File: config.mk
export PLATFORM = asap7
export DESIGN_NAME = br2_arb
export DESIGN_NICKNAME = d
export VERILOG_FILES = /design/src/rtl/alu_pkg.sv /design/src/rtl/rr_arb2.sv /design/src/rtl/br2_arb.sv
export SDC_FILE = /design/constraint.sdc
export NUM_CORES = 1
export LEC_CHECK = 0
export BUFFER_PORTS_ARGS = -buffer_cell BUFx2_ASAP7_75t_R
export CAP_MARGIN = 20
export CORE_ASPECT_RATIO = 1.4
export CORE_UTILIZATION = 25
export CORNER = BC
export DETAILED_ROUTE_END_ITERATION = 16
export HOLD_SLACK_MARGIN = 3.0
export RECOVER_POWER = 50
export SLEW_MARGIN = 20
export SYNTH_ARGS = -nofsm -noshare
export SYNTH_HDL_FRONTEND = slang
export SYNTH_SLANG_ARGS = --single-unit
File: constraint.sdc
# times in ps, capacitances in fF
create_clock -name clk -period 440 [get_ports clk]
set_clock_uncertainty 15 [all_clocks]
set_input_delay 44 -clock clk [delete_from_list [all_inputs] [get_ports clk]]
set_output_delay 44 -clock clk [all_outputs]
set_load 2 [all_outputs]
File: src/rtl/alu_pkg.sv
// Shared definitions for the br2 multiplier front-end: controller states and defaults.
package alu_pkg;

  localparam int W_DEF        = 64;
  localparam int MAX_WAIT_DEF = 200;

  // The high product word is latched on the edge that leaves WAIT, so no separate
  // read-high state is needed and the controller fits eight states.
  typedef enum logic [2:0] {
    S_IDLE,
    S_GRANT,
    S_START,
    S_LOAD_X,
    S_LOAD_Y,
    S_WAIT,
    S_RD_LO,
    S_DONE
  } state_e;

endpackage

File: src/rtl/rr_arb2.sv
// Two-way round-robin picker: on a tie the client that did not finish last wins.
module rr_arb2 (
  input  logic [1:0] req,
  input  logic       last,
  output logic       win,
  output logic       valid
);

  assign valid = |req;
  assign win   = (&req) ? ~last : req[1];

endmodule

File: src/rtl/br2_arb.sv
// Round-robin controller sharing one br2 Booth multiplier between two clients:
// grants, drives the serial bgn/X/Y load, waits for stop, returns both product words.
module br2_arb
  import alu_pkg::*;
#(
  parameter int W        = W_DEF,
  parameter int MAX_WAIT = MAX_WAIT_DEF
) (
  input  logic         clk,
  input  logic         rst_b,
  input  logic         req0,
  input  logic         req1,
  input  logic [W-1:0] a0,
  input  logic [W-1:0] b0,
  input  logic [W-1:0] a1,
  input  logic [W-1:0] b1,
  output logic         gnt0,
  output logic         gnt1,
  output logic         done0,
  output logic         done1,
  output logic [W-1:0] res_hi,
  output logic [W-1:0] res_lo,
  output logic         err,
  output logic         busy,
  output logic         m_bgn,
  output logic [W-1:0] m_inbus,
  input  logic         m_stop,
  input  logic [W-1:0] m_outbus
);

  localparam int CW = $clog2(MAX_WAIT + 1);

  state_e         state_q, state_d;
  logic           owner_q, owner_d;
  logic           last_q, last_d;
  logic [W-1:0]   opx_q, opx_d;
  logic [W-1:0]   opy_q, opy_d;
  logic [W-1:0]   res_hi_q, res_hi_d;
  logic [W-1:0]   res_lo_q, res_lo_d;
  logic           err_q, err_d;
  logic [CW-1:0]  cnt_q, cnt_d;

  logic           arb_win;
  logic           arb_valid;

  rr_arb2 u_rr (
    .req   ({req1, req0}),
    .last  (last_q),
    .win   (arb_win),
    .valid (arb_valid)
  );

  always_comb begin
    state_d  = state_q;
    owner_d  = owner_q;
    last_d   = last_q;
    opx_d    = opx_q;
    opy_d    = opy_q;
    res_hi_d = res_hi_q;
    res_lo_d = res_lo_q;
    err_d    = err_q;
    cnt_d    = cnt_q;
    case (state_q)
      S_IDLE: begin
        if (arb_valid) begin
          owner_d = arb_win;
          opx_d   = arb_win ? a1 : a0;
          opy_d   = arb_win ? b1 : b0;
          err_d   = 1'b0;
          state_d = S_GRANT;
        end
      end
      S_GRANT:  state_d = S_START;
      S_START:  state_d = S_LOAD_X;
      S_LOAD_X: state_d = S_LOAD_Y;
      S_LOAD_Y: state_d = S_WAIT;
      S_WAIT: begin
        // A stop arriving on the final counted cycle still wins over the timeout.
        if (m_stop) begin
          res_hi_d = m_outbus;
          cnt_d    = '0;
          state_d  = S_RD_LO;
        end else if (cnt_q == CW'(MAX_WAIT)) begin
          res_hi_d = '0;
          res_lo_d = '0;
          err_d    = 1'b1;
          cnt_d    = '0;
          state_d  = S_DONE;
        end else begin
          cnt_d = cnt_q + CW'(1);
        end
      end
      S_RD_LO: begin
        res_lo_d = m_outbus;
        state_d  = S_DONE;
      end
      S_DONE: begin
        last_d  = owner_q;
        state_d = S_IDLE;
      end
      default: state_d = S_IDLE;
    endcase
  end

  always_ff @(posedge clk or negedge rst_b) begin
    if (!rst_b) begin
      state_q  <= S_IDLE;
      owner_q  <= 1'b0;
      last_q   <= 1'b1;
      opx_q    <= '0;
      opy_q    <= '0;
      res_hi_q <= '0;
      res_lo_q <= '0;
      err_q    <= 1'b0;
      cnt_q    <= '0;
    end else begin
      state_q  <= state_d;
      owner_q  <= owner_d;
      last_q   <= last_d;
      opx_q    <= opx_d;
      opy_q    <= opy_d;
      res_hi_q <= res_hi_d;
      res_lo_q <= res_lo_d;
      err_q    <= err_d;
      cnt_q    <= cnt_d;
    end
  end

  // Outputs decode the state register, so reset forces them low without a clock.
  assign busy   = (state_q != S_IDLE);
  assign gnt0   = (state_q == S_GRANT) && !owner_q;
  assign gnt1   = (state_q == S_GRANT) &&  owner_q;
  assign done0  = (state_q == S_DONE)  && !owner_q;
  assign done1  = (state_q == S_DONE)  &&  owner_q;
  assign m_bgn  = (state_q == S_START);
  assign err    = err_q;
  assign res_hi = res_hi_q;
  assign res_lo = res_lo_q;

  always_comb begin
    m_inbus = '0;
    if (state_q == S_LOAD_X) m_inbus = opx_q;
    if (state_q == S_LOAD_Y) m_inbus = opy_q;
  end

endmodule

==> results of run 1 <==
power groups by stage:
stage / Sequential [mW] / Clock, mW / Combinational [mW]
6_report: 1.92 / 0.711 / 2.72
3_5_place_dp: 1.93 / 0 / 2.10
4_1_cts: 1.91 / 0.725 / 2.44
3_3_place_gp: 1.93 / 0 / 2.07
2_1_floorplan: 1.88 / 0 / 1.51
5_1_grt: 1.94 / 0.749 / 2.85
registers in the layout, summed over array words and instances (netlist names):
name	cells
res_hi	64
err	1
owner_q	1
state_q	3
cnt_q	8
res_lo	64
opy_q	64
opx_q	64
last_q	1
metrics by stage:
stage	power [mW]	utilization, %	hold slack (ps)	setup WS [ps]
final	5.35	39.9	9.48	52.7
after global routing	5.54	39.9	6.07	39.0
after CTS	5.08	36.9	-17.4	69.3
after detailed placement	4.03	31.8	26.2	122
after global placement	4.01	31.8	26.0	128
after floorplan	3.38	-	3.21	215
kinds of logic (layout without fill, tap and decap cells):
| family | count (synthesis) | after routing | share of synthesized area [%] |
|---|---|---|---|
| flops | 270 | 270 | 52.1 |
| buf+inv | 375 | 1620 | 10.4 |
| simple gates | 162 | 162 | 7.40 |
| other cells | 1 | 270 | 0.0223 |
| xor+xnor | 2 | 2 | 0.171 |
| compound gates | 474 | 474 | 29.9 |
cells in the mapped netlist:
| cell type | n | area (µm²) |
|---|---|---|
| NOR2x1 | 5 | 0.437 |
| AO22x1 | 4 | 0.525 |
| BUFx3 | 2 | 0.175 |
| OR4x1 | 3 | 0.306 |
| AND3x4 | 2 | 0.408 |
| AND2x2 | 6 | 0.525 |
| BUFx2 | 95 | 6.93 |
| OAI22x1 | 66 | 9.62 |
| OR3x1 | 7 | 0.612 |
| OAI21x1 | 6 | 0.700 |
| INVx5 | 1 | 0.102 |
| INVx1 | 265 | 11.6 |
| AO32x1 | 64 | 7.46 |
| AND3x1 | 4 | 0.350 |
| TIEHIx1 | 1 | 0.0437 |
| AND4x1 | 3 | 0.306 |
| XNOR2x1 | 1 | 0.175 |
| OA211x2 | 129 | 15.0 |
| AO22x2 | 60 | 8.75 |
| AOI21x1 | 129 | 15.0 |
| NAND2x1 | 130 | 11.4 |
| AO21x1 | 8 | 0.700 |
| OA21x2 | 8 | 0.816 |
| BUFx6f | 10 | 1.46 |
| OR2x2 | 1 | 0.0875 |
| XNOR2x2 | 1 | 0.160 |
| INVx2 | 2 | 0.117 |
| DFFASRHQNx1 | 270 | 102 |
| AND4x2 | 1 | 0.117 |
cell type report:
cell class,count,area [µm²],share of cell area [%]
clock buffer,20,5.35,1.72
clock inverter,7,1.25,0.404
inverter,268,11.8,3.80
multi-input combinational,638,73.6,23.7
sequential,270,102,32.9
tap,244,7.12,2.29
tie,270,11.8,3.80
timing repair buffer,1325,97.4,31.4
layer usage:
layer	vias up	wire length (µm)	GRT usage, %
M5	2	276	2.30
M1	7110	-	-
M6	0	1	0
M3	1383	2990	15.3
M4	231	786	2.86
M7	-	0	0
M2	10100	2100	17.0
critical path, cell delays in order (launching register included):
cell and delay (ps):
DFFASRHQNx1 60, INVx1 27, OR3x2 54, BUFx6f 34, OAI22x1 24, BUFx2 21
final timing paths:
check	from	end	slack (ps)	depth (start not counted)
min in group asynchronous	rst_b	res_hi[41]	39	4
max	state_q[1]	m_inbus[51]	53	5
max reg2reg	state_q[0]	res_lo[8]	93	7
min reg2reg	last_q	last_q	28	1
max in group asynchronous	rst_b	opy_q[61]	228	5
min	b0[7]	opy_q[7]	9	6
==> run metrics, run 1 <==
Max Cap Viol=0; initial core utilization=25.2%; largest net degree at the start of global routing=79; TritonCTS buffer count=16; GRT Util Overall=7.66%; Psw=1.98 mW; run status=finished, final reports clean; Avg Cell Area, Syn=0.153 µm²; hpwl dp=4.24 mm; Crit. End Element=output pin; register area share after synthesis=52.1%; VDD IR-drop max=5.22 mV; most common cell after layout, fill and taps aside=BUFx2; setup TNS=0 ps; internal power=3.37 mW; CTS Sinks=270; power share of the clock group=13.3%; Distinct cells, synth=29; Hold Path Class=in2reg; TritonCTS clock tree=built; final setup fails=0; routed via count=18800; post-CTS resize count=0; #FFs+latches synth=270; worst-margin pin slew=286 ps; Final period util=88.0%; crit path launch type=register; PortBufs=523; H-tree levels=1; vias in the first global route=16700; vias per inst=6.19; Initial DRC Count=349; Post-Syn Area=196 µm²; Die Height=35.2 µm; leading cell types in the layout, fill and taps excluded=BUFx2, DFFASRHQNx1, TIEHIx1, INVx1, NAND2x1; routed wire length=6.15 mm; Final Cell Area=311 µm²; min cycle time layout=387 ps; worst-path fanout max=34; first drt pass iteration count=4; ant diodes=0; critical path class=reg2out; maximum clock path buffer count=3; layout cell share with drive strength beyond 1=55.9%; Worst Path Required=381 ps; total number of yosys warnings=1; Power Dens Cells=17200 mW/mm²; Reg power frac=35.8%; clock edge transition at the registers on the reported setup and hold paths=21 ps; Max Slew Vio Count=0; core area=779 µm²; clk root buf=BUFx8; Congestion Overflow GR=0; Arr. time, crit path=328 ps; post-synthesis cell count=1284; FP Rows=122; Final Hold Viols=0; DRC viols=0; total instance count after detailed placement=2238; synthesis-to-finish area growth=58.3%; die area=903 µm²; Rel. slew slack=10.7%; sw frac=37.0%; wire per inst=2.02 µm; wire length of the first global-routing pass=8.99 mm; post-CTS setup buffers=0; routability cong.=0.580; cts hold-fix bufs=456; Placed Area=248 µm²; Fill cells=3389; IO Count=524; Comb power frac=50.9%; Antenna Violating Nets Remaining=0; nets=3114; LEAKAGE=151 nW; Peak Freq=2580 MHz; fin cells=3042; RSZ-0062 raised after global routing=false; Clk Latency, worst-skew pair=70 ps; die width=25.7 µm
(Power assumes the default switching activity.)
==> inputs of run 2 (changes only) <==
- PLACE_DENSITY: unset -> 0.46
==> run 2 against run 1 <==
Final area is essentially flat. Utilization is essentially flat. Critical path depth grew 2. Largest power group unchanged.
==> run metrics, run 2 (synthesized netlist as in run 1, its figures left out) <==
run status=finished, final reports clean; Top Usage Layer GRT=M2; FP Rows=122; post-CTS resize count=0; DRC viols=0; worst-margin pin slew=223 ps; routability cong.=0.576; PortBufs=523; worst-path fanout max=72; Reg power frac=35.6%; ant diodes=0; wire length of the first global-routing pass=9.38 mm; reg2reg start=state_q[0]; Final period util=87.1%; M3 Usage GRT=15.0%; Final Worst Setup Slack=56.8 ps; nets=3117; Comb power frac=50.7%; first drt pass iteration count=4; WHS=7.37 ps; R2R setup slack=57 ps; clock edge transition at the registers on the reported setup and hold paths=14 ps; cts hold-fix bufs=456; total instance count after detailed placement=2242; crit path launch type=register; routed via count=18800; Crit. End Element=register; utilization after layout=39.9%; hpwl dp=4.51 mm; Psw=1.97 mW; worst slack at placement=123 ps; power share of the clock group=13.7%; initial core utilization=25.2%; CP Launch Point=state_q[0]; H-tree levels=1; Power Dens Cells=17300 mW/mm²; GRT Util Overall=8.12%; sw frac=36.7%; Final Cell Area=311 µm²; Congestion Overflow GR=0; die width=25.7 µm; Max Slew Vio Count=0; Clk Latency, worst-skew pair=66 ps; Die Height=35.2 µm; routed wire length=6.38 mm; TritonCTS clock tree=built; maximum clock path buffer count=3; Worst Path Required=473 ps; clk root buf=BUFx8; Initial DRC Count=431; critical path class=reg2reg; Final Hold Viols=0; Arr. time, crit path=417 ps; vias per inst=6.16; IO Count=524; fin cells=3046; die area=903 µm²; Max Cap Viol=0; synthesis-to-finish area growth=58.4%; Pwr Total=5.37 mW; largest net degree at the start of global routing=91; Rel. slew slack=30.3%; GR M4 Demand/Resource=3.91%; GRT M2 Usage=18.9%; internal power=3.40 mW; final setup fails=0; Antenna Violating Nets Remaining=0; Peak Freq=2610 MHz; core area=779 µm²; wire per inst=2.09 µm; post-CTS setup buffers=0; LEAKAGE=151 nW; Placed Area=248 µm²; vias in the first global route=16300; layout cell share with drive strength beyond 1=56.0%; TritonCTS buffer count=16; Hold Startpoint=b0[9]; most common cell after layout, fill and taps aside=BUFx2; VDD IR-drop max=5.34 mV; CTS Sinks=270; RSZ-0062 raised after global routing=false; min cycle time layout=383 ps; Hold Path Class=in2reg; leading cell types in the layout, fill and taps excluded=BUFx2, DFFASRHQNx1, TIEHIx1, INVx1, NAND2x1; setup TNS=0 ps
-- run 2: cell count changes in the layout (fill, tap and decap cells not counted), sizes merged --
| cell | delta |
|---|---|
| INV | -1 |
| BUF | +6 |
| CKINVDC | -1 |
-- run 2: power groups by stage --
stage / sequential [mW] / combinational, mW / clock, mW
final: 1.91 / 2.73 / 0.735
after floorplan: 1.88 / 1.51 / 0
after global placement: 1.93 / 2.10 / 0
after global routing: 1.94 / 2.86 / 0.776
after CTS: 1.91 / 2.47 / 0.750
after detailed placement: 1.93 / 2.12 / 0
-- run 2: path summary, 6_finish.rpt --
check / cells after the start / end
worst max-delay path: 7 / opy_q[46]
worst min-delay path: 5 / opy_q[9]
worst max register to register: 7 / opy_q[46]
worst min register to register: 1 / last_q
max in group asynchronous: 7 / opx_q[30]
min in group asynchronous: 5 / opx_q[48]
-- run 2: critical path: stages (launching register included) --
cell and delay (ps):
DFFASRHQNx1 70, AND3x1 28, OA21x2 50, BUFx6f 34, OA211x2 69, BUFx2 16
AOI21x1 8, BUFx2 17
-- run 2: final cells by class --
cell class	count	area, µm²
Multi-Input combinational cell	638	73.6
Tie cell	270	11.8
Clock buffer	23	6.04
Sequential cell	270	102
Inverter	268	11.8
Tap cell	244	7.12
Fill cell	3981	468
Timing Repair Buffer	1328	97.6
Clock inverter	5	0.642
-- run 2: routing by layer --
metal	up-vias	wire (µm)
M2	10300	2440
M1	7117	-
M7	-	0
M4	220	776
M3	1138	2890
M6	0	1
M5	2	270
